This design was run with modified .lib files in place of the original ASAP7 PDK's. Gate delays, capacitances and power were changed (see the excerpt below), so these are not the results of the original ASAP7. The PDK's .lef, .gds and wire RC files are unchanged.

--- src/rtl/alarm_pkg.sv ---
// -----------------------------------------------------------------------------
// alarm_pkg
//   Shared definitions for the countdown controller:
//     - interval_e     : encoding of the four programmable time parameters
//     - DEF_*          : power-up / reset values of those parameters (seconds)
//     - state_e        : countdown FSM states
//     - default_param  : maps a parameter index to its reset value
//     - sat_dec        : 4-bit decrement that holds at zero
// -----------------------------------------------------------------------------
package alarm_pkg;

  typedef enum logic [1:0] {
    INTV_ARM_DELAY       = 2'd0,
    INTV_DRIVER_DELAY    = 2'd1,
    INTV_PASSENGER_DELAY = 2'd2,
    INTV_ALARM_ON        = 2'd3
  } interval_e;

  localparam int NUM_PARAMS = 4;

  localparam logic [3:0] DEF_ARM_DELAY       = 4'd6;
  localparam logic [3:0] DEF_DRIVER_DELAY    = 4'd8;
  localparam logic [3:0] DEF_PASSENGER_DELAY = 4'd15;
  localparam logic [3:0] DEF_ALARM_ON        = 4'd10;

  typedef enum logic [1:0] {
    ST_IDLE  = 2'd0,
    ST_COUNT = 2'd1,
    ST_DONE  = 2'd2
  } state_e;

  // Reset value of the parameter register selected by idx.
  function automatic logic [3:0] default_param(input logic [1:0] idx);
    logic [3:0] val;
    case (idx)
      INTV_ARM_DELAY:       val = DEF_ARM_DELAY;
      INTV_DRIVER_DELAY:    val = DEF_DRIVER_DELAY;
      INTV_PASSENGER_DELAY: val = DEF_PASSENGER_DELAY;
      default:              val = DEF_ALARM_ON;
    endcase
    return val;
  endfunction

  // The seconds counter must never wrap from 0 to 15.
  function automatic logic [3:0] sat_dec(input logic [3:0] v);
    return (v == 4'd0) ? 4'd0 : v - 4'd1;
  endfunction

endpackage

--- src/rtl/countdown_ctrl_if.sv ---
// -----------------------------------------------------------------------------
// countdown_ctrl_if
//   Bundles the control and status signals of countdown_ctrl.
//   master : the side that requests countdowns and reprograms parameters
//   slave  : the countdown controller itself
//   Signals:
//     start_timer    - level, any high cycle (re)starts the countdown
//     interval       - parameter used for the countdown / idle display
//     reprogram      - debounced level, rising edge writes a parameter
//     time_param_sel - parameter index written on reprogram
//     time_value     - new parameter value in seconds (0 is ignored)
//     expired        - one-cycle pulse at the end of a countdown
//     one_hz_enable  - one-cycle tick every CLK_HZ clocks
//     half_hz_enable - square wave toggling on every one_hz_enable
//     value_display  - seconds remaining, or selected parameter when idle
//     busy           - high while counting
// -----------------------------------------------------------------------------
interface countdown_ctrl_if;

  logic       start_timer;
  logic [1:0] interval;
  logic       reprogram;
  logic [1:0] time_param_sel;
  logic [3:0] time_value;
  logic       expired;
  logic       one_hz_enable;
  logic       half_hz_enable;
  logic [3:0] value_display;
  logic       busy;

  modport master (
    output start_timer, interval, reprogram, time_param_sel, time_value,
    input  expired, one_hz_enable, half_hz_enable, value_display, busy
  );

  modport slave (
    input  start_timer, interval, reprogram, time_param_sel, time_value,
    output expired, one_hz_enable, half_hz_enable, value_display, busy
  );

endinterface

--- src/rtl/tick_gen.sv ---
// -----------------------------------------------------------------------------
// tick_gen
//   Free-running prescaler producing a one-cycle tick every CLK_HZ clocks,
//   plus a half-rate square wave that toggles on every tick.
//   Ports:
//     clock          - system clock, rising edge
//     reset          - synchronous, active-high
//     clear          - synchronous prescaler clear (restarts the second)
//     one_hz_enable  - high while the prescaler sits at CLK_HZ-1
//     half_hz_enable - toggles on every one_hz_enable, never cleared by clear
// -----------------------------------------------------------------------------
module tick_gen #(
  parameter int CLK_HZ = 100_000_000
) (
  input  logic clock,
  input  logic reset,
  input  logic clear,
  output logic one_hz_enable,
  output logic half_hz_enable
);

  localparam int            CW       = (CLK_HZ > 1) ? $clog2(CLK_HZ) : 1;
  localparam logic [CW-1:0] TERMINAL = CW'(CLK_HZ - 1);

  logic [CW-1:0] presc_q, presc_d;
  logic          half_q, half_d;

  assign one_hz_enable  = (presc_q == TERMINAL);
  assign half_hz_enable = half_q;

  // Next-state for the prescaler and the half-rate toggle. A clear wins over
  // the normal wrap so a fresh countdown always gets a full first second.
  always_comb begin
    presc_d = presc_q + CW'(1);
    if (clear || one_hz_enable) begin
      presc_d = '0;
    end
    half_d = half_q ^ one_hz_enable;
  end

  // Prescaler and toggle registers.
  always_ff @(posedge clock) begin
    if (reset) begin
      presc_q <= '0;
      half_q  <= 1'b0;
    end else begin
      presc_q <= presc_d;
      half_q  <= half_d;
    end
  end

endmodule

--- src/rtl/countdown_ctrl.sv ---
// -----------------------------------------------------------------------------
// countdown_ctrl
//   Programmable seconds countdown for the alarm controller. Four 4-bit time
//   parameters are held in registers that can be rewritten at run time; a
//   start request loads the selected parameter and counts it down once per
//   second, pulsing expired when it reaches zero.
//   Ports:
//     clock - system clock, rising edge
//     reset - synchronous, active-high; overrides start and reprogram
//     bus   - countdown_ctrl_if.slave, see the interface for signal meanings
//   Parameter:
//     CLK_HZ - clock cycles per one-second tick
// -----------------------------------------------------------------------------
module countdown_ctrl #(
  parameter int CLK_HZ = 100_000_000
) (
  input  logic                   clock,
  input  logic                   reset,
  countdown_ctrl_if.slave        bus
);

  import alarm_pkg::*;

  logic                             one_hz;
  logic                             half_hz;

  state_e                           state_q, state_d;
  logic [3:0]                       remaining_q, remaining_d;
  logic                             expired_q, expired_d;
  logic                             busy_q, busy_d;
  logic                             reprog_q;
  logic [NUM_PARAMS-1:0][3:0]       params_q, params_d;
  logic                             param_wr;

  // The prescaler is cleared by the same start request that loads the
  // counter, so the first decrement comes a full second after start.
  tick_gen #(
    .CLK_HZ (CLK_HZ)
  ) u_tick_gen (
    .clock          (clock),
    .reset          (reset),
    .clear          (bus.start_timer),
    .one_hz_enable  (one_hz),
    .half_hz_enable (half_hz)
  );

  assign param_wr = bus.reprogram && !reprog_q && (bus.time_value != 4'd0);

  // Parameter write path: only the rising edge of reprogram writes, so a held
  // level produces one write. A zero value would make a countdown expire
  // immediately, so it is dropped and the old value kept.
  always_comb begin
    params_d = params_q;
    if (param_wr) begin
      params_d[bus.time_param_sel] = bus.time_value;
    end
  end

  // Countdown next-state. Start reads params_q, i.e. the value before any
  // write happening in the same cycle, and outranks tick/expiry/DONE.
  always_comb begin
    state_d     = state_q;
    remaining_d = remaining_q;
    if (bus.start_timer) begin
      remaining_d = params_q[bus.interval];
      state_d     = ST_COUNT;
    end else begin
      case (state_q)
        ST_COUNT: begin
          if (one_hz) begin
            remaining_d = sat_dec(remaining_q);
            if (remaining_q <= 4'd1) begin
              state_d = ST_DONE;
            end
          end
        end
        ST_DONE: state_d = ST_IDLE;
        default: state_d = state_q;
      endcase
    end
    expired_d = (state_d == ST_DONE);
    busy_d    = (state_d == ST_COUNT);
  end

  // FSM, registered outputs, reprogram edge detector and parameter store.
  always_ff @(posedge clock) begin
    if (reset) begin
      state_q     <= ST_IDLE;
      remaining_q <= 4'd0;
      expired_q   <= 1'b0;
      busy_q      <= 1'b0;
      reprog_q    <= 1'b0;
      for (int i = 0; i < NUM_PARAMS; i++) begin
        params_q[i] <= default_param(2'(i));
      end
    end else begin
      state_q     <= state_d;
      remaining_q <= remaining_d;
      expired_q   <= expired_d;
      busy_q      <= busy_d;
      reprog_q    <= bus.reprogram;
      params_q    <= params_d;
    end
  end

  assign bus.expired        = expired_q;
  assign bus.busy           = busy_q;
  assign bus.one_hz_enable  = one_hz;
  assign bus.half_hz_enable = half_hz;
  assign bus.value_display  = (state_q == ST_IDLE) ? params_q[bus.interval]
                                                    : remaining_q;

endmodule

--- src/flat_wrapper.sv ---
// flat-port wrapper written by rule: the top's interface ports become plain ports
module countdown_ctrl_flat import alarm_pkg::*;
#(
  parameter int CLK_HZ = 100_000_000
)
  (clock, reset, bus_start_timer, bus_interval, bus_reprogram, bus_time_param_sel, bus_time_value, bus_expired, bus_one_hz_enable, bus_half_hz_enable, bus_value_display, bus_busy);
  countdown_ctrl_if bus_i ();
  input  logic clock;
  input  logic reset;
  input wire logic [$bits(bus_i.start_timer)-1:0] bus_start_timer;
  input wire logic [$bits(bus_i.interval)-1:0] bus_interval;
  input wire logic [$bits(bus_i.reprogram)-1:0] bus_reprogram;
  input wire logic [$bits(bus_i.time_param_sel)-1:0] bus_time_param_sel;
  input wire logic [$bits(bus_i.time_value)-1:0] bus_time_value;
  output wire logic [$bits(bus_i.expired)-1:0] bus_expired;
  output wire logic [$bits(bus_i.one_hz_enable)-1:0] bus_one_hz_enable;
  output wire logic [$bits(bus_i.half_hz_enable)-1:0] bus_half_hz_enable;
  output wire logic [$bits(bus_i.value_display)-1:0] bus_value_display;
  output wire logic [$bits(bus_i.busy)-1:0] bus_busy;
  assign bus_i.start_timer = bus_start_timer;
  assign bus_i.interval = bus_interval;
  assign bus_i.reprogram = bus_reprogram;
  assign bus_i.time_param_sel = bus_time_param_sel;
  assign bus_i.time_value = bus_time_value;
  assign bus_expired = bus_i.expired;
  assign bus_one_hz_enable = bus_i.one_hz_enable;
  assign bus_half_hz_enable = bus_i.half_hz_enable;
  assign bus_value_display = bus_i.value_display;
  assign bus_busy = bus_i.busy;
  countdown_ctrl #(.CLK_HZ(CLK_HZ)) u_core (.clock(clock), .reset(reset), .bus(bus_i));
endmodule
--- config.mk ---
export PLATFORM = asap7
export DESIGN_NAME = countdown_ctrl_flat
export DESIGN_NICKNAME = d
export VERILOG_FILES = /design/src/rtl/alarm_pkg.sv /design/src/rtl/countdown_ctrl_if.sv /design/src/rtl/tick_gen.sv /design/src/rtl/countdown_ctrl.sv /design/src/flat_wrapper.sv
export SDC_FILE = /design/constraint.sdc
export NUM_CORES = 1
export LEC_CHECK = 0
export BC_NLDM_LIB_FILES = /design/modified/asap7sc7p5t_AO_RVT_FF_nldm_211120.lib /design/modified/asap7sc7p5t_INVBUF_RVT_FF_nldm_220122.lib /design/modified/asap7sc7p5t_OA_RVT_FF_nldm_211120.lib /design/modified/asap7sc7p5t_SIMPLE_RVT_FF_nldm_211120.lib /design/modified/asap7sc7p5t_SEQ_RVT_FF_nldm_220123.lib
export BUFFER_PORTS_ARGS = -buffer_cell BUFx3_ASAP7_75t_R
export CAP_MARGIN = 30
export CORE_UTILIZATION = 45
export CORNER = BC
export DETAILED_ROUTE_END_ITERATION = 10
export HOLD_SLACK_MARGIN = 6.0
export SLEW_MARGIN = 20
export SYNTH_ARGS = -nofsm -noshare
export SYNTH_HDL_FRONTEND = slang
export SYNTH_SLANG_ARGS = --single-unit
--- constraint.sdc ---
# times in ps, capacitances in fF
create_clock -name clock -period 230 [get_ports clock]
set_input_delay 23 -clock clock [delete_from_list [all_inputs] [get_ports clock]]
set_output_delay 23 -clock clock [all_outputs]
set_load 10 [all_outputs]
--- asap7_excerpts/config.mk ---
# From asap7/config.mk (excerpt)
# A value set with ?= is a default, which the design's own settings replace.
export DONT_USE_CELLS          = *x1p*_ASAP7* *xp*_ASAP7*
export DONT_USE_CELLS          += SDF* ICG*
export IO_PLACER_H             ?= M4
export IO_PLACER_V             ?= M5
export MIN_ROUTING_LAYER       ?= M2
export MIN_CLK_ROUTING_LAYER   ?= M4
export MAX_ROUTING_LAYER       ?= M7
--- asap7_excerpts/tech.lef ---
# From asap7/lef/asap7_tech_1x_201209.lef (excerpt)
LAYER M1
  TYPE ROUTING ;
  DIRECTION VERTICAL ;
  PITCH 0.036 ;
  WIDTH 0.018 ;
END M1
LAYER M2
  TYPE ROUTING ;
  DIRECTION HORIZONTAL ;
  WIDTH 0.018 ;
  PITCH 0.045 0.036 ;
END M2
LAYER M3
  TYPE ROUTING ;
  DIRECTION VERTICAL ;
  PITCH 0.036 ;
  WIDTH 0.018 ;
END M3
LAYER M4
  TYPE ROUTING ;
  DIRECTION HORIZONTAL ;
  PITCH 0.048 ;
  WIDTH 0.024 ;
END M4
LAYER M5
  TYPE ROUTING ;
  DIRECTION VERTICAL ;
  PITCH 0.048 ;
  WIDTH 0.024 ;
END M5
LAYER M6
  TYPE ROUTING ;
  DIRECTION HORIZONTAL ;
  PITCH 0.064 ;
  WIDTH 0.032 ;
END M6
LAYER M7
  TYPE ROUTING ;
  DIRECTION VERTICAL ;
  PITCH 0.064 ;
  WIDTH 0.032 ;
  TYPE ROUTING ;
  DIRECTION VERTICAL ;
END M7
# From asap7/lef/asap7sc7p5t_28_R_1x_220121a.lef (excerpt)
SITE asap7sc7p5t
  CLASS CORE ;
  SIZE 0.054 BY 0.270 ;
END asap7sc7p5t
--- asap7_excerpts/setRC.tcl ---
# From asap7/setRC.tcl (excerpt)
# Resistance in kohm and capacitance in fF, per um of wire. Final timing uses extracted values instead.
set_layer_rc -layer M2 -resistance 4.62311E-02 -capacitance 1.84542E-01
set_layer_rc -layer M3 -resistance 3.63251E-02 -capacitance 1.53955E-01
set_layer_rc -layer M4 -resistance 2.03083E-02 -capacitance 1.89434E-01
set_layer_rc -layer M5 -resistance 1.93005E-02 -capacitance 1.71593E-01
set_layer_rc -layer M6 -resistance 1.18619E-02 -capacitance 1.76146E-01
set_layer_rc -layer M7 -resistance 1.25311E-02 -capacitance 1.47030E-01
set_wire_rc -signal -resistance 3.23151E-02 -capacitance 1.73323E-01
set_wire_rc -clock -resistance 5.13971E-02 -capacitance 1.44549E-01
--- asap7_excerpts/modified/cells.lib ---
/* modified .lib: these are not the original PDK's values */
/* An excerpt, not the whole library; the values are the modified ones that the flow read. Cells:
   for some kinds of gate, the type with the most instances after synthesis of the first run. It
   also covers part of the worst setup path after synthesis of the first run. Delay tables are given
   for some arcs of that path, cut to the rows and columns near its slews and loads. Further tables
   are examples, with their first few index points only. All files have the units and conditions of
   the first. Other cells, attributes and tables are omitted. */
/* /design/modified/asap7sc7p5t_AO_RVT_FF_nldm_211120.lib (modified) */
library (asap7sc7p5t_AO_RVT_FF_nldm_211120) {
  delay_model : table_lookup;
  capacitive_load_unit (1,ff);
  leakage_power_unit : "1pW";
  time_unit : "1ps";
  voltage_unit : "1V";
  nom_voltage : 0.77;
  lu_table_template (delay_template_7x7_x1) {
    variable_1 : input_net_transition;
    variable_2 : total_output_net_capacitance;
  }
  power_lut_template (power_template_7x7_x1) {
    variable_1 : input_transition_time;
    variable_2 : total_output_net_capacitance;
  }
  cell (AO21x1_ASAP7_75t_R) {
    area : 0.08748;
    leakage_power () {
      value : 70.533;
    }
    pin (Y) {
      direction : output;
      function : "(A1 * A2) + (B)";
      timing () {
        related_pin : "A1";
        timing_sense : positive_unate;
        timing_type : combinational;
        cell_rise (delay_template_7x7_x1) {
          index_1 ("5, 10, 20");
          index_2 ("0.72, 1.44");
          values ( \
            "10.5827, 12.535", \
            "11.3363, 13.2917", \
            "12.5839, 14.5751" \
          );
        }
      }
      internal_power () {
        related_pin : "B";
        when : "(!A1 * !A2)";
        rise_power (power_template_7x7_x1) {
          index_1 ("5, 10, 20");
          index_2 ("0.72, 1.44");
          values ( \
            "0.129546, 0.13564", \
            "0.123325, 0.12834", \
            "0.119683, 0.124229" \
          );
        }
      }
    }
    pin (A1) {
      direction : input;
      capacitance : 0.458806;
    }
    pin (A2) {
      direction : input;
      capacitance : 0.469288;
    }
    pin (B) {
      direction : input;
      capacitance : 0.469503;
    }
  }
}
/* /design/modified/asap7sc7p5t_INVBUF_RVT_FF_nldm_220122.lib (modified) */
library (asap7sc7p5t_INVBUF_RVT_FF_nldm_211120) {
  lu_table_template (delay_template_7x7_x1) {
    variable_1 : input_net_transition;
    variable_2 : total_output_net_capacitance;
  }
  cell (BUFx2_ASAP7_75t_R) {
    area : 0.0729;
    leakage_power () {
      value : 50.4476;
    }
    pin (Y) {
      direction : output;
      function : "A";
      timing () {
        related_pin : "A";
        timing_sense : positive_unate;
        timing_type : combinational;
        cell_rise (delay_template_7x7_x1) {
          index_1 ("5, 10, 20");
          index_2 ("1.44, 2.88");
          values ( \
            "9.23976, 10.905", \
            "10.35, 12.011", \
            "12.3175, 13.9681" \
          );
        }
      }
    }
    pin (A) {
      direction : input;
      capacitance : 0.507797;
    }
  }
  cell (INVx1_ASAP7_75t_R) {
    area : 0.04374;
    leakage_power () {
      value : 29.6807;
    }
    pin (Y) {
      direction : output;
      function : "!A";
      timing () {
        related_pin : "A";
        timing_sense : negative_unate;
        timing_type : combinational;
        cell_rise (delay_template_7x7_x1) {
          index_1 ("20, 40");
          index_2 ("5.76, 11.52");
          values ( \
            "25.5721, 41.8086", \
            "33.0573, 49.5512" \
          );
        }
      }
    }
    pin (A) {
      direction : input;
      capacitance : 0.683716;
    }
  }
}
/* /design/modified/asap7sc7p5t_OA_RVT_FF_nldm_211120.lib (modified) */
library (asap7sc7p5t_OA_RVT_FF_nldm_211120) {
  lu_table_template (delay_template_7x7_x1) {
    variable_1 : input_net_transition;
    variable_2 : total_output_net_capacitance;
  }
  cell (OA211x2_ASAP7_75t_R) {
    area : 0.11664;
    leakage_power () {
      value : 65.922;
    }
    pin (Y) {
      direction : output;
      function : "(A1 * B * C) + (A2 * B * C)";
      timing () {
        related_pin : "A1";
        timing_sense : positive_unate;
        timing_type : combinational;
        cell_rise (delay_template_7x7_x1) {
          index_1 ("5, 10, 20");
          index_2 ("1.44, 2.88, 5.76");
          values ( \
            "19.7462, 22.6884, 27.5478", \
            "21.1943, 24.0389, 28.9216", \
            "23.9823, 26.896, 31.7604" \
          );
        }
      }
    }
    pin (A1) {
      direction : input;
      capacitance : 0.465403;
    }
    pin (A2) {
      direction : input;
      capacitance : 0.49056;
    }
    pin (B) {
      direction : input;
      capacitance : 0.375835;
    }
    pin (C) {
      direction : input;
      capacitance : 0.384644;
    }
  }
}
/* /design/modified/asap7sc7p5t_SIMPLE_RVT_FF_nldm_211120.lib (modified) */
library (asap7sc7p5t_SIMPLE_RVT_FF_nldm_250407) {
  lu_table_template (delay_template_7x7) {
    variable_1 : input_net_transition;
    variable_2 : total_output_net_capacitance;
  }
  power_lut_template (power_template_7x7) {
    variable_1 : input_transition_time;
    variable_2 : total_output_net_capacitance;
  }
  cell (AND3x1_ASAP7_75t_R) {
    area : 0.08748;
    cell_leakage_power : 34.8204;
    leakage_power () {
      value : 34.8204;
    }
    pin (Y) {
      direction : output;
      function : "(A * B * C)";
      timing () {
        related_pin : "A";
        timing_sense : positive_unate;
        timing_type : combinational;
        cell_rise (delay_template_7x7) {
          index_1 ("5, 10");
          index_2 ("0.72, 1.44, 2.88");
          values ( \
            "11.3844, 13.2347, 16.3941", \
            "12.292, 14.132, 17.2865" \
          );
        }
      }
    }
    pin (A) {
      direction : input;
      capacitance : 0.476925;
    }
    pin (B) {
      direction : input;
      capacitance : 0.447086;
    }
    pin (C) {
      direction : input;
      capacitance : 0.471154;
    }
  }
  cell (NAND2x1_ASAP7_75t_R) {
    area : 0.08748;
    cell_leakage_power : 61.3392;
    leakage_power () {
      value : 61.3392;
    }
    pin (Y) {
      direction : output;
      function : "(!A) + (!B)";
      timing () {
        related_pin : "A";
        timing_sense : negative_unate;
        timing_type : combinational;
        cell_rise (delay_template_7x7) {
          index_1 ("5, 10, 20");
          index_2 ("0.72, 1.44");
          values ( \
            "7.52229, 9.46448", \
            "9.11216, 11.066", \
            "11.9255, 14.2502" \
          );
        }
      }
      internal_power () {
        related_pin : "B";
        rise_power (power_template_7x7) {
          index_1 ("5, 10");
          index_2 ("0.72, 1.44, 2.88");
          values ( \
            "0.279711, 0.305815, 0.329699", \
            "0.255113, 0.277761, 0.304103" \
          );
        }
      }
    }
    pin (A) {
      direction : input;
      capacitance : 0.938713;
    }
    pin (B) {
      direction : input;
      capacitance : 0.940078;
    }
  }
  cell (NOR2x1_ASAP7_75t_R) {
    area : 0.08748;
    cell_leakage_power : 25.6888;
    leakage_power () {
      value : 25.6888;
    }
    pin (Y) {
      direction : output;
      function : "(!A * !B)";
      timing () {
        related_pin : "A";
        timing_sense : negative_unate;
        timing_type : combinational;
        cell_rise (delay_template_7x7) {
          index_1 ("5, 10");
          index_2 ("0.72, 1.44, 2.88");
          values ( \
            "5.14832, 6.5817, 9.3852", \
            "6.07307, 7.5522, 10.3697" \
          );
        }
      }
    }
    pin (A) {
      direction : input;
      capacitance : 1.08944;
    }
    pin (B) {
      direction : input;
      capacitance : 1.10419;
    }
  }
  cell (OR2x2_ASAP7_75t_R) {
    area : 0.08748;
    cell_leakage_power : 69.4194;
    leakage_power () {
      value : 69.4194;
    }
    pin (Y) {
      direction : output;
      function : "(A) + (B)";
      timing () {
        related_pin : "A";
        timing_sense : positive_unate;
        timing_type : combinational;
        cell_fall (delay_template_7x7) {
          index_1 ("20, 40");
          index_2 ("2.88, 5.76");
          values ( \
            "27.2215, 32.1779", \
            "31.4827, 36.5744" \
          );
        }
      }
    }
    pin (A) {
      direction : input;
      capacitance : 0.620049;
    }
    pin (B) {
      direction : input;
      capacitance : 0.617805;
    }
  }
  cell (OR4x1_ASAP7_75t_R) {
    area : 0.10206;
    pin (Y) {
      direction : output;
      function : "(A) + (B) + (C) + (D)";
      timing () {
        related_pin : "D";
        timing_sense : positive_unate;
        timing_type : combinational;
        cell_fall (delay_template_7x7) {
          index_1 ("10, 20, 40");
          index_2 ("2.88, 5.76, 11.52");
          values ( \
            "40.9585, 50.5452, 67.6271", \
            "42.7903, 52.3596, 69.4607", \
            "45.8221, 55.4731, 72.5937" \
          );
        }
      }
    }
    pin (A) {
      direction : input;
      capacitance : 0.709484;
    }
    pin (B) {
      direction : input;
      capacitance : 0.662737;
    }
    pin (C) {
      direction : input;
      capacitance : 0.661321;
    }
    pin (D) {
      direction : input;
      capacitance : 0.680878;
    }
  }
  cell (OR4x2_ASAP7_75t_R) {
    area : 0.11664;
    pin (Y) {
      direction : output;
      function : "(A) + (B) + (C) + (D)";
      timing () {
        related_pin : "A";
        timing_sense : positive_unate;
        timing_type : combinational;
        cell_fall (delay_template_7x7) {
          index_1 ("20, 40");
          index_2 ("1.44, 2.88, 5.76, 11.52");
          values ( \
            "38.1809, 42.1351, 48.4851, 58.8716", \
            "44.9891, 48.9513, 55.2546, 65.6496" \
          );
        }
      }
    }
    pin (A) {
      direction : input;
      capacitance : 0.709509;
    }
    pin (B) {
      direction : input;
      capacitance : 0.663088;
    }
    pin (C) {
      direction : input;
      capacitance : 0.660618;
    }
    pin (D) {
      direction : input;
      capacitance : 0.680092;
    }
  }
  cell (XNOR2x2_ASAP7_75t_R) {
    area : 0.16038;
    cell_leakage_power : 91.0754;
    leakage_power () {
      value : 91.0754;
    }
    pin (Y) {
      direction : output;
      function : "(A * B) + (!A * !B)";
      timing () {
        related_pin : "A";
        timing_sense : non_unate;
        timing_type : combinational;
        cell_rise (delay_template_7x7) {
          index_1 ("5, 10");
          index_2 ("1.44, 2.88");
          values ( \
            "14.1, 15.6418", \
            "14.8857, 16.4312" \
          );
        }
      }
    }
    pin (A) {
      direction : input;
      capacitance : 0.790035;
    }
    pin (B) {
      direction : input;
      capacitance : 0.740468;
    }
  }
}
/* /design/modified/asap7sc7p5t_SEQ_RVT_FF_nldm_220123.lib (modified) */
library (asap7sc7p5t_SEQ_RVT_FF_nldm_220123) {
  lu_table_template (delay_template_7x7) {
    variable_1 : input_net_transition;
    variable_2 : total_output_net_capacitance;
  }
  power_lut_template (passive_power_template_7x1) {
    variable_1 : input_transition_time;
  }
  cell (DFFHQNx1_ASAP7_75t_R) {
    area : 0.2916;
    leakage_power () {
      value : 113.024;
    }
    pin (QN) {
      direction : output;
      function : "IQN";
      timing () {
        related_pin : "CLK";
        timing_sense : non_unate;
        timing_type : rising_edge;
        cell_fall (delay_template_7x7) {
          index_1 ("5, 10");
          index_2 ("2.88, 5.76");
          values ( \
            "36.162, 43.8702", \
            "37.4926, 45.2" \
          );
        }
      }
    }
    pin (CLK) {
      direction : input;
      capacitance : 0.396728;
      internal_power () {
        when : "(!D * !QN)";
        fall_power (passive_power_template_7x1) {
          index_1 ("5, 10, 20");
          values ( \
            "0.788333, 0.78197, 0.776306" \
          );
        }
      }
    }
    pin (D) {
      direction : input;
      capacitance : 0.472226;
    }
    ff (IQN,IQNN) {
      clocked_on : "CLK";
      next_state : "!D";
    }
  }
}
The following results are with the modified .lib, not the original.
# Yosys cells after proc, flatten, opt, wreduce, memory -nomap -nowiden
# Cells that the tools add are included.
[totals]
input_bits = 12
mem_bits_rw = 0
rom_bits = 0
elab_cells = 49
regBits = 53
mem_count = 0
latch_bits = 0
[classes]
mux = 14
shift = 0
reduce_logical = 12
bitwise_logic = 1
n_lt_le_gt_ge = 4
div = 0
mul = 0
addsub = 2
eq_ne = 5
[op_table]
columns = ["operator", "count"]
rows = [
  ["$mux W4", 7],
  ["$add A27 B1 Y27 const B", 1],
  ["$eq A27 B27 Y1 const B", 1],
  ["$bwmux W16", 1],
  ["$bmux W4 S2", 1],
  ["$demux W4 S2", 1],
  ["$lt A2 B3 Y1 const B", 2],
  ["$mux W2", 3],
  ["$eq A2 B1 Y1 const B", 2],
  ["$eq A2 B2 Y1 const B", 2],
  ["$le A4 B1 Y1 const B", 1],
  ["$logic_not A4 Y1", 1],
  ["$pmux W2 S2", 1],
  ["$reduce_bool A2 Y1", 2],
  ["$reduce_bool A4 Y1", 1],
  ["$sub A4 B1 Y4 const B", 1],
  ["$logic_and A1 B1 Y1", 3],
  ["$ge A2 B1 Y1 const B", 1],
  ["$logic_not A2 Y1", 1],
  ["$reduce_and A2 Y1", 1],
  ["$reduce_or A2 Y1", 1],
  ["$logic_not A1 Y1", 1],
  ["$logic_or A1 B1 Y1", 1],
  ["$xor A1 B1 Y1", 1],
]

# Depth between registers and ports, before layout
# Gate-level depths: netlist of the first run.
[logic_depth]
word_depth = 6
ltp_mapped = 7

# Cells and area by module
# A second synthesis of the first run with hierarchy kept.
[unflattened]
cells_unflattened = 323
hier_area_um2 = 40.387
[by_module_without_submodules]
columns = ["mod", "seq_area_each_um2", "area_per_inst_um2", "cells_per_inst", "instances"]
rows = [
  ["countdown_ctrl", 7.290, 21.112, 182, 1],
  ["tick_gen", 8.165, 19.275, 141, 1],
]

# Worst setup path after synthesis of the first run
# Ideal clock, no wire load.
[synth_path]
path_type = "register to output"
start = "register u_core.u_tick_gen.presc_q[0]"
end = "output bus_one_hz_enable"
stages_incl_launch_ff = 5
setup_slack_ps = 4.2
t_required_ps = 207.0
t_arrival_ps = 202.8
path_cell_list = "DFFHQNx1 OR4x2 OR2x2 OR4x1 INVx1"
[synth_between]
elab_chain_len = 1
[synth_rtl]
columns = ["element", "line_no", "text"]
rows = [
  ["start, declared", "tick_gen.sv:25", "logic [CW-1:0] presc_q, presc_d;"],
  ["start signal, assigned", "tick_gen.sv:47", "presc_q <= presc_d;"],
  ["$eq A27 B27 Y1", "tick_gen.sv:28", "assign one_hz_enable = (presc_q == TERMINAL);"],
  ["end, declared", "flat_wrapper.sv:16", "output wire logic [$bits(bus_i.one_hz_enable)-1:0] bus_one_hz_enable;"],
]
# Every way passes these cells.

# Final worst setup path of the first run
[layout_path]
start = "register u_core.u_tick_gen.presc_q[14]"
end = "output bus_one_hz_enable"
# Same word-level chain as after synthesis.

# Use of the excerpt's cells after synthesis of the first run
[synth_cell_usage]
columns = ["cell_type", "count", "total_area_um2"]
rows = [
  ["DFFHQNx1", 53, 15.455],
  ["NAND2x1", 37, 3.237],
  ["AO21x1", 31, 2.712],
  ["INVx1", 30, 1.312],
  ["AND3x1", 25, 2.187],
  ["BUFx2", 21, 1.531],
  ["OA211x2", 16, 1.866],
  ["OR2x2", 16, 1.400],
  ["OR4x1", 10, 1.021],
  ["NOR2x1", 8, 0.700],
  ["XNOR2x2", 5, 0.802],
  ["OR4x2", 1, 0.117],
  ["types not in the excerpt (16)", 63, 7.071],
  ["total", 316, 39.410],
]

# Cell delays on the worst setup path before layout of the first run
# Ideal clock, no wire load.
[synth_launch]
path_type = "register to output"
launch_clk_at_ps = 0.0
[synth_path_arcs]
columns = ["cell_type", "pins", "edges", "in_slew_ps", "fanout", "output_load_fF", "cell_delay_ps", "t_out_ps"]
rows = [
  ["DFFHQNx1", "CLK -> QN", "rise -> fall", 0.0, 5, 3.67, 36.9, 36.9],
  ["OR4x2", "A -> Y", "fall -> fall", 24.7, 7, 5.30, 49.1, 86.0],
  ["OR2x2", "A -> Y", "fall -> fall", 26.9, 6, 4.03, 30.7, 116.7],
  ["OR4x1", "D -> Y", "fall -> fall", 17.7, 6, 3.64, 44.9, 161.6],
  ["INVx1", "A -> Y", "fall -> rise", 29.7, 1, 10.00, 41.2, 202.8],
]
[synth_path_end]
t_arrival_ps = 202.8
t_required_ps = 207.0
setup_slack_ps = 4.2

The following results are with the modified .lib, not the original.
==> results.py, run 1 <==
metrics = {
    "timing": {
        "setup_viol": 0,
        "period_needed_ps": 227,
        "hold_viol_final": 0,
        "max_freq_mhz": 4410,
        "rsz0062_at_grt": "true",
        "finalHoldWorstSlack_ps": 7.51,
        "max-slew-margin-rel": 0.815,
        "worst_pin_slew_ps": 59.3,
        "slew_violations": 0,
        "skew_ps": 3.84,
        "post-route-period-util": 0.986,
        "final.setup.tns_ps": 0,
    },
    "placement": {
        "dp_cells": 386,
        "io_buffer_count": 19,
        "dp_hpwl_microns": 477,
        "place_congestion": 0.532,
    },
    "logic_synthesis": {
        "yosysTopAreaCell": "DFFHQNx1",
        "synth_cells": 316,
        "yosysSeqAreaShare": 0.392,
        "syn_avg_cell_area_sq_um": 0.125,
        "ys_types": 28,
        "synth_area_leaders": "DFFHQNx1, NAND2x1, AO21x1, AND3x1, OA211x2",
        "ys_seq_elements": 53,
        "synth_nets": 328,
        "netlist_area_sq_um": 39.4,
        "ys_warn_count": 1,
        "synth_top_area_frac": 0.392,
    },
    "drt": {
        "initialDrtViolationCount": 89,
        "num_vias": 2634,
        "drc_errors": 0,
        "routed_wl_microns": 668,
        "first_pass_iters": 3,
        "wire_per_inst_microns": 1.63,
        "via_per_inst": 6.44,
        "ant_nets": 0,
    },
    "power_and_ir_drop": {
        "p_per_area_mw_per_mm2": 14700,
        "vdd_drop_max_uv": 3270,
        "leakage_nw": 19.8,
    },
    "setup_path": {
        "worstSetupStartpoint": "u_core.u_tick_gen.presc_q[14]$_SDFF_PP0_",
        "cp_max_fo": 4,
        "critPathArrivalTime_ps": 204,
        "worst_setup_path_start_kind": "flop",
        "worstSetupPathType": "reg2out",
        "reg2regPathDepth": 7,
        "slowest_delay_ps": 42,
        "cp_cell_sequence": "OR4x1, OR3x1, OR4x1, INVx1, BUFx3",
        "crit_required_ps": 207,
        "r2r_start": "u_core.u_tick_gen.presc_q[2]$_SDFF_PP0_",
        "end_kind": "primary output",
        "crit_path_top_delay_cell": "OR4x1",
        "crit_top_cell": "OR4x1",
    },
    "global_route": {
        "grt_pass1_wl_microns": 1150,
        "grt.total_usage": 0.0681,
        "grt_use_m4": 0.0185,
        "grt_overflow": 0,
        "grt_max_degree": 18,
        "use_m3": 0.134,
        "grt_pass1_vias": 2542,
        "busiest_layer": "M2",
        "m2_usage": 0.165,
    },
    "die": {
        "die_height_microns": 11.4,
        "ios": 20,
        "start_util": 0.462,
        "dieArea_sq_um": 129,
        "fp.coreArea_sq_um": 85.3,
        "rows": 34,
        "chipWidth_microns": 11.4,
    },
    "layout": {
        "diodes": 0,
        "final_cell_mix": "DFFHQNx1, NAND2x1, BUFx3, AO21x1, INVx1",
        "nets": 352,
        "instances_no_fill": 409,
        "drive_gt1_frac": 0.311,
        "final_common_cell": "DFFHQNx1",
        "area_growth_syn_to_layout_pct": 12.1,
    },
    "clocking": {
        "cts_num_sinks": 53,
        "cts_root_buffer": "BUFx2",
        "cts_max_level": 2,
        "clk_pin_slew_ps": 22,
        "insertion_delay_ps": 30,
        "cts.path.max_buffers": 2,
        "cts_buffers": 5,
        "tritoncts": "done",
    },
    "min_path": {
        "whs_path_depth": 3,
        "holdCritPathClass": "in2reg",
        "hold_start": "bus_reprogram",
    },
    "outcome": {
        "outcome": "finished, final reports clean",
    },
    "flow_run": {
        "cap_violations": 0,
    },
}
==> metrics by stage <==
step / setup slack (ps) / total power [mW] / instance area (sq um) / utilization
6_report: 3.23 / 0.650 / 44.2 / 0.518
5_1_grt: -2.75 / 0.665 / 44.2 / 0.518
4_1_cts: 0.483 / 0.653 / 43.3 / 0.508
3_5_place_dp: 14.2 / 0.492 / 41.9 / 0.491
3_3_place_gp: 16.5 / 0.492 / 41.9 / 0.491
2_1_floorplan: 4.16 / 0.476 / 39.4 / -
==> layer usage <==
layer / share of wire / wire length [microns]
M7: 0 / 0
M3: 0.48 / 322
M5: 0.019 / 13
M6: 0 / 0
M2: 0.44 / 297
M4: 0.052 / 35
==> flip-flops by register name, indices dropped and copies added, names as in the netlist <==
name,flops
u_core.u_tick_gen.presc_q,27
u_core.params_q,16
u_core.remaining_q,4
u_core.state_q,2
u_core.bus.busy,1
u_core.bus.expired,1
u_core.reprog_q,1
u_core.u_tick_gen.half_hz_enable,1
==> Yosys cell counts <==
cell type	n
DFFHQNx1	53
NAND2x1	37
AO21x1	31
INVx1	30
AND3x1	25
BUFx2	21
OA211x2	16
OR2x2	16
OR3x1	16
OR4x1	10
AND2x2	9
NOR2x1	8
OAI21x1	8
OA21x2	5
XNOR2x2	5
AND4x1	4
OR5x1	3
XOR2x2	3
AND5x1	2
AO31x2	2
AOI211x1	2
AOI21x1	2
BUFx3	2
NAND3x1	2
AND2x4	1
AO32x1	1
NOR3x1	1
OR4x2	1
==> cell type report <==
type	count	area (sq um)
clock buffer	6	0.802
fill	485	41.1
inverter	30	1.31
sequential	53	15.5
timing repair buffer	40	3.46
multi-input combinational	210	21.0
clock inverter	2	0.131
tap	68	1.98
==> critical path, delay by kind of cell (launching register included) <==
family / cells / cell delay (ps)
buffers and inverters: 2 / 25
AND/OR/NAND/NOR: 3 / 108
flip-flops: 1 / 40
==> power breakdown <==
part | total [mW] | leakage (nW) | switching, mW | internal (mW)
Sequential | 0.389 | 6.26 | 0.00672 | 0.382
Combinational | 0.0888 | 13.1 | 0.0463 | 0.0425
Clock | 0.172 | 0.465 | 0.0992 | 0.0732
Total | 0.650 | 19.8 | 0.152 | 0.498
==> what timing repair did <==
item                                   CTS  global route
endpoints found under the hold margin    3             1
resized for setup                        0             1
setup buffers                            4             8
pin swaps                                3             4
setup endpoints to repair                1             1
hold buffers                             2             1
==> worst paths after layout <==
check	to	slack (ps)
worst max register to register	u_core.u_tick_gen.presc_q[16]$_SDFF_PP0_	18
worst min register to register	u_core.u_tick_gen.presc_q[7]$_SDFF_PP0_	37
worst min-delay path	u_core.reprog_q$_SDFF_PP0_	8
worst max-delay path	bus_one_hz_enable	3
==> cell families after synthesis <==
logic type,Yosys count,synth area share
DFF,53,0.392
xor gates and xnor gates,8,0.0326
AOI/OAI and AO/OA,67,0.182
and+or+nand+nor,135,0.316
buffers and inverters,53,0.0766
Power figures use the tool's default switching activity.
==> run 2, diff against run 1 <==
- ABC_AREA: default -> 1
The following results are with the modified .lib, not the original.
==> run 2 against run 1 <==
  * Sequential power rose by 1%
  * Cell area grew 9.9%
  * Clock power shrank 20%
  * Area after synthesis is 13% higher
  * Routed wire length rose by 0.15%
  * Critical path type unchanged
  * Largest power group unchanged
  * Highest routed layer unchanged
==> results.py, run 2 <==
metrics = {
    "outcome": {
        "outcome": "finished, final reports clean",
    },
    "setup_path": {
        "worstSetupPathType": "reg2out",
        "crit_required_ps": 207,
        "crit_top_cell": "AND2x2",
        "cp_top_family": "simple AND/OR/NAND/NOR gates",
        "r2r_start": "u_core.u_tick_gen.presc_q[0]$_SDFF_PP0_",
        "cp_cell_sequence": "INVx1, NOR2x1, AND2x2, AND2x2, AND4x1, BUFx3",
        "critPathArrivalTime_ps": 156,
        "worstSetupStartpoint": "u_core.u_tick_gen.presc_q[17]$_SDFF_PP0_",
        "end_kind": "primary output",
        "slowest_delay_ps": 43,
        "worst_setup_path_start_kind": "flop",
        "crit_path_top_delay_cell": "DFFHQNx1",
        "cp_max_fo": 5,
        "cp_num_buf_inv": 2,
    },
    "timing": {
        "worst_pin_slew_ps": 48.8,
        "hold_viol_final": 0,
        "period_needed_ps": 179,
        "slew_violations": 0,
        "rsz0062_at_grt": "false",
        "max-slew-margin-rel": 0.847,
        "layout_setup_ws_ps": 51.2,
        "skew_ps": 2.79,
        "post-route-period-util": 0.777,
        "setup_viol": 0,
        "max_freq_mhz": 5590,
        "final.setup.tns_ps": 0,
    },
    "logic_synthesis": {
        "synthTopCellsByCount": "INVx1, DFFHQNx1, NOR2x1, AOI21x1, OAI21x1",
        "ys_seq_elements": 53,
        "synthArstFlopShare": 0,
        "synth_most_common_cell": "INVx1",
        "yosysTopAreaCell": "DFFHQNx1",
        "syn_avg_cell_area_sq_um": 0.123,
        "synth_area_leaders": "DFFHQNx1, NOR2x1, AOI21x1, OAI21x1, INVx1",
        "yosysSeqAreaShare": 0.348,
        "ys_warn_count": 1,
        "netlist_area_sq_um": 44.4,
        "synth_top_area_frac": 0.348,
        "ys_types": 25,
        "synth_top_flop_cell": "DFFHQNx1",
        "synth_cells": 362,
        "synth_nets": 374,
    },
    "layout": {
        "final_area_sq_um": 48.5,
        "largest-register": "u_core.u_tick_gen.presc_q",
        "area_growth_syn_to_layout_pct": 9.33,
        "final_cell_mix": "INVx1, DFFHQNx1, NOR2x1, AOI21x1, OAI21x1",
        "largest_register_ffs": 27,
        "diodes": 0,
        "final_common_cell": "INVx1",
        "drive_gt1_frac": 0.223,
        "reg_top3": "u_core.u_tick_gen.presc_q x27, u_core.params_q x16, u_core.remaining_q x4",
        "nets": 397,
    },
    "clocking": {
        "cts_max_level": 2,
        "cts_buffers": 5,
        "insertion_delay_ps": 28,
        "clk_pin_slew_ps": 21,
        "cts_num_sinks": 53,
        "cts_root_buffer": "BUFx2",
        "cts.path.max_buffers": 2,
        "cts_hold_buffers": 5,
        "post-cts-setup-buffers": 0,
        "tritoncts": "done",
        "ctsResizeCount": 0,
    },
    "global_route": {
        "grt_pass1_vias": 2650,
        "grt_pass1_wl_microns": 1140,
        "grt_overflow": 0,
        "grt_max_degree": 26,
        "grt.total_usage": 0.0622,
    },
    "die": {
        "die_height_microns": 11.9,
        "rows": 36,
        "start_util": 0.462,
        "ios": 20,
        "chipWidth_microns": 11.9,
        "dieArea_sq_um": 142,
        "fp.coreArea_sq_um": 96.1,
    },
    "placement": {
        "place_area_sq_um": 47.3,
        "post-place-ws_ps": 62.0,
        "io_buffer_count": 19,
        "place_congestion": 0.509,
        "dp_hpwl_microns": 530,
    },
    "drt": {
        "num_vias": 2779,
        "first_pass_iters": 2,
        "ant_nets": 0,
        "initialDrtViolationCount": 28,
        "drc_errors": 0,
        "routed_wl_microns": 669,
        "wire_per_inst_microns": 1.46,
        "via_per_inst": 6.07,
    },
    "power_and_ir_drop": {
        "vdd_drop_max_uv": 3230,
        "leakage_nw": 19.2,
        "p_per_area_mw_per_mm2": 13100,
    },
    "min_path": {
        "hold_start": "bus_start_timer",
        "holdCritPathClass": "in2reg",
    },
    "flow_run": {
        "cap_violations": 0,
    },
}
==> run 2: changes by cell type after synthesis, sizes merged, moves of 14 or more <==
| cell | change |
|---|---|
| OAI21 | +17 |
| INV | +26 |
| NOR2 | +48 |
| AOI21 | +31 |
| OR2 | -15 |
| OA211 | -16 |
| OR3 | -16 |
| AND2 | +14 |
==> run 2: per-layer routing <==
| metal | track usage | vias to the layer above | wire (microns) |
|---|---|---|---|
| M6 | 0 | 0 | 0 |
| M2 | 0.140 | 1492 | 287 |
| M4 | 0.0170 | 17 | 29 |
| M1 | - | 1204 | - |
| M7 | 0 | - | 0 |
| M3 | 0.128 | 66 | 333 |
| M5 | 0.0176 | 0 | 18 |
==> run 2: area by class of cell <==
cell class              count  area (sq um)
multi-input cells         243          25.6
well taps                  72          2.10
clock buffers               6         0.539
clock inverters             2         0.131
fillers                   510          47.5
inverters                  56          2.54
flip-flops and latches     53          15.5
repair buffers             26          2.17
==> run 2: where the power goes <==
group          total, mW  switching (mW)  internal (mW)
Clock              0.137          0.0940         0.0426
Sequential         0.394         0.00933          0.385
Combinational      0.106          0.0621         0.0439
==> run 2: worst min-delay path, stage by stage <==
cell and delay, ps:
BUFx3 12, NOR2x1 8, NOR2x1 5
==> run 2: cells by family (layout without fill, tap and decap cells) <==
| logic type | Yosys count | count (layout) | synth area share |
|---|---|---|---|
| AO/OA/AOI/OAI | 82 | 82 | 0.203 |
| buffers and inverters | 66 | 90 | 0.0752 |
| AND/OR/NAND/NOR | 152 | 152 | 0.341 |
| XOR/XNOR | 9 | 9 | 0.0325 |
| flip-flops | 53 | 53 | 0.348 |
==> run 2: final timing paths <==
path	end	slack, ps	depth (start not counted)
worst max-delay path	bus_one_hz_enable	51	6
worst min-delay path	u_core.state_q[0]$_SDFF_PP0_	8	3
worst max register to register	u_core.u_tick_gen.presc_q[4]$_SDFF_PP0_	65	8
worst min register to register	u_core.u_tick_gen.presc_q[21]$_SDFF_PP0_	30	1
==> run 2: stage by stage <==
| step | instances | power [mW] | utilization | hold WS [ps] |
|---|---|---|---|---|
| floorplan | 362 | 0.496 | - | 22.9 |
| global placement | 443 | 0.513 | 0.493 | 29.5 |
| detailed placement | 443 | 0.513 | 0.493 | 29.8 |
| CTS | 456 | 0.641 | 0.504 | 6.81 |
| global route | 458 | 0.658 | 0.505 | 6.47 |
| finish | 458 | 0.637 | 0.505 | 8.24 |
==> run 3, diff against run 2 <==
- clock period: 230 -> 180 ps (I/O delays scaled with it)
The following results are with the modified .lib, not the original.
==> run 3 against run 2 <==
  * Routed wire length is 1.6% higher
  * Count of clock-buffer cells in the layout stayed put
  * Power is 29% higher
  * Utilization is 0.64 points higher
  * First-iteration DRC count is 61% higher
  * Setup slack worse by 40 ps
  * Critical endpoint unchanged
  * Largest power group unchanged
==> results.py, run 3 (same netlist as run 2, synthesis figures left out) <==
metrics = {
    "setup_path": {
        "critPathArrivalTime_ps": 151,
        "reg2regPathDepth": 8,
        "crit_top_cell": "AND2x2",
        "regToRegSetupSlack_ps": 14,
        "cp_max_fo": 5,
        "crit_required_ps": 162,
        "cp_cell_sequence": "INVx2, NOR2x1, AND2x2, AND2x2, AND4x1, BUFx3",
        "r2r_start": "u_core.u_tick_gen.presc_q[0]$_SDFF_PP0_",
        "worst_setup_path_start_kind": "flop",
        "crit_path_top_delay_cell": "DFFHQNx1",
        "end_kind": "primary output",
        "worstReg2RegEnd": "u_core.u_tick_gen.presc_q[4]$_SDFF_PP0_",
        "slowest_delay_ps": 42,
        "worstSetupPathType": "reg2out",
    },
    "layout": {
        "drive_gt1_frac": 0.239,
        "final_core_util": 0.512,
        "final_cell_mix": "INVx1, DFFHQNx1, NOR2x1, AOI21x1, OAI21x1",
        "largest_register_ffs": 27,
        "diodes": 0,
        "instances_no_fill": 465,
        "nets": 405,
        "area_growth_syn_to_layout_pct": 10.7,
        "reg_top3": "u_core.u_tick_gen.presc_q x27, u_core.params_q x16, u_core.remaining_q x4",
        "largest-register": "u_core.u_tick_gen.presc_q",
        "final_area_sq_um": 49.1,
    },
    "min_path": {
        "whs_path_depth": 3,
        "hold_start": "reset",
        "hold_path_end": "u_core.remaining_q[2]$_SDFFE_PP0P_",
        "holdCritPathClass": "in2reg",
    },
    "drt": {
        "drc_errors": 0,
        "routed_wl_microns": 680,
        "top_layer": "M5",
        "wire_per_inst_microns": 1.46,
        "via_per_inst": 5.90,
        "first_pass_iters": 3,
        "num_vias": 2744,
        "wl_m3_microns": 338,
        "m4_wirelength_microns": 28,
        "ant_nets": 0,
        "wl_m2_microns": 295,
        "initialDrtViolationCount": 45,
    },
    "global_route": {
        "grt_pass1_wl_microns": 1180,
        "grt_overflow": 0,
        "grt.total_usage": 0.0642,
        "grt_max_degree": 26,
        "grt_pass1_vias": 2715,
    },
    "clocking": {
        "insertion_delay_ps": 29,
        "clk_pin_slew_ps": 21,
        "post-cts-setup-buffers": 0,
        "cts_buffers": 5,
        "cts_max_level": 2,
        "cts.path.max_buffers": 2,
        "cts_num_sinks": 53,
        "tritoncts": "done",
        "cts_root_buffer": "BUFx2",
    },
    "timing": {
        "period_needed_ps": 169,
        "max_freq_mhz": 5920,
        "skew_ps": 3.03,
        "max-slew-margin-rel": 0.847,
        "setup_viol": 0,
        "hold_viol_final": 0,
        "rsz0062_at_grt": "false",
        "worst_pin_slew_ps": 49.1,
        "layout_setup_ws_ps": 11.1,
        "slew_violations": 0,
        "finalHoldWorstSlack_ps": 9.11,
        "final.setup.tns_ps": 0,
        "post-route-period-util": 0.938,
    },
    "placement": {
        "dp_hpwl_microns": 536,
        "post-place-ws_ps": 11.0,
        "io_buffer_count": 19,
        "dp_cells": 445,
        "place_congestion": 0.506,
        "place_area_sq_um": 47.5,
    },
    "die": {
        "die_height_microns": 11.9,
        "fp.coreArea_sq_um": 96.1,
        "start_util": 0.462,
        "rows": 36,
        "dieArea_sq_um": 142,
        "ios": 20,
        "chipWidth_microns": 11.9,
    },
    "power_and_ir_drop": {
        "leakage_nw": 19.5,
        "p_per_area_mw_per_mm2": 16700,
        "finalPower_mw": 0.821,
        "vdd_drop_max_uv": 4610,
    },
    "outcome": {
        "outcome": "finished, final reports clean",
    },
    "flow_run": {
        "cap_violations": 0,
    },
}
-- run 3: worst max-delay path, delay by kind of cell, from the launching register on --
family	cells	cell delay (ps)
flops	1	42
buf+inv	2	30
simple gates	4	48
-- run 3: worst max path at each step --
stage,cells past startpoint,slack [ps],endpoint,start
final,6,11,bus_one_hz_enable,u_core.u_tick_gen.presc_q[19]$_SDFF_PP0_
after global routing,8,4,u_core.u_tick_gen.presc_q[4]$_SDFF_PP0_,u_core.u_tick_gen.presc_q[0]$_SDFF_PP0_
after CTS,6,5,bus_one_hz_enable,u_core.u_tick_gen.presc_q[19]$_SDFF_PP0_
after detailed placement,8,11,u_core.u_tick_gen.presc_q[24]$_SDFF_PP0_,u_core.u_tick_gen.presc_q[0]$_SDFF_PP0_
after global placement,8,14,u_core.u_tick_gen.presc_q[24]$_SDFF_PP0_,u_core.u_tick_gen.presc_q[0]$_SDFF_PP0_
after floorplan,8,30,u_core.u_tick_gen.presc_q[13]$_SDFF_PP0_,u_core.u_tick_gen.presc_q[0]$_SDFF_PP0_
-- run 3: cell type report --
type,instances,area [sq um]
fillers,513,46.9
multi-input cells,243,25.6
flip-flops and latches,53,15.5
repair buffers,34,2.78
inverters,56,2.55
well taps,72,2.10
clock buffers,6,0.598
clock inverters,1,0.0583
-- run 3: metal layers --
layer  vias up  global-route usage
M7           -                   0
M6           0                   0
M5           0              0.0200
M4          20              0.0167
M3          64               0.132
M2        1441               0.143
M1        1219                   -
-- run 3: where the power goes --
| group | internal [mW] | total [mW] | switching (mW) |
|---|---|---|---|
| registers | 0.491 | 0.503 | 0.0117 |
| logic | 0.0585 | 0.139 | 0.0805 |
| clock network | 0.0619 | 0.179 | 0.117 |
-- run 3: timing repair --
item	4_1_cts	5_1_grt
hold endpoints to repair	15	3
setup endpoints to repair	0	1
resized for setup	0	1
hold buffers	11	2
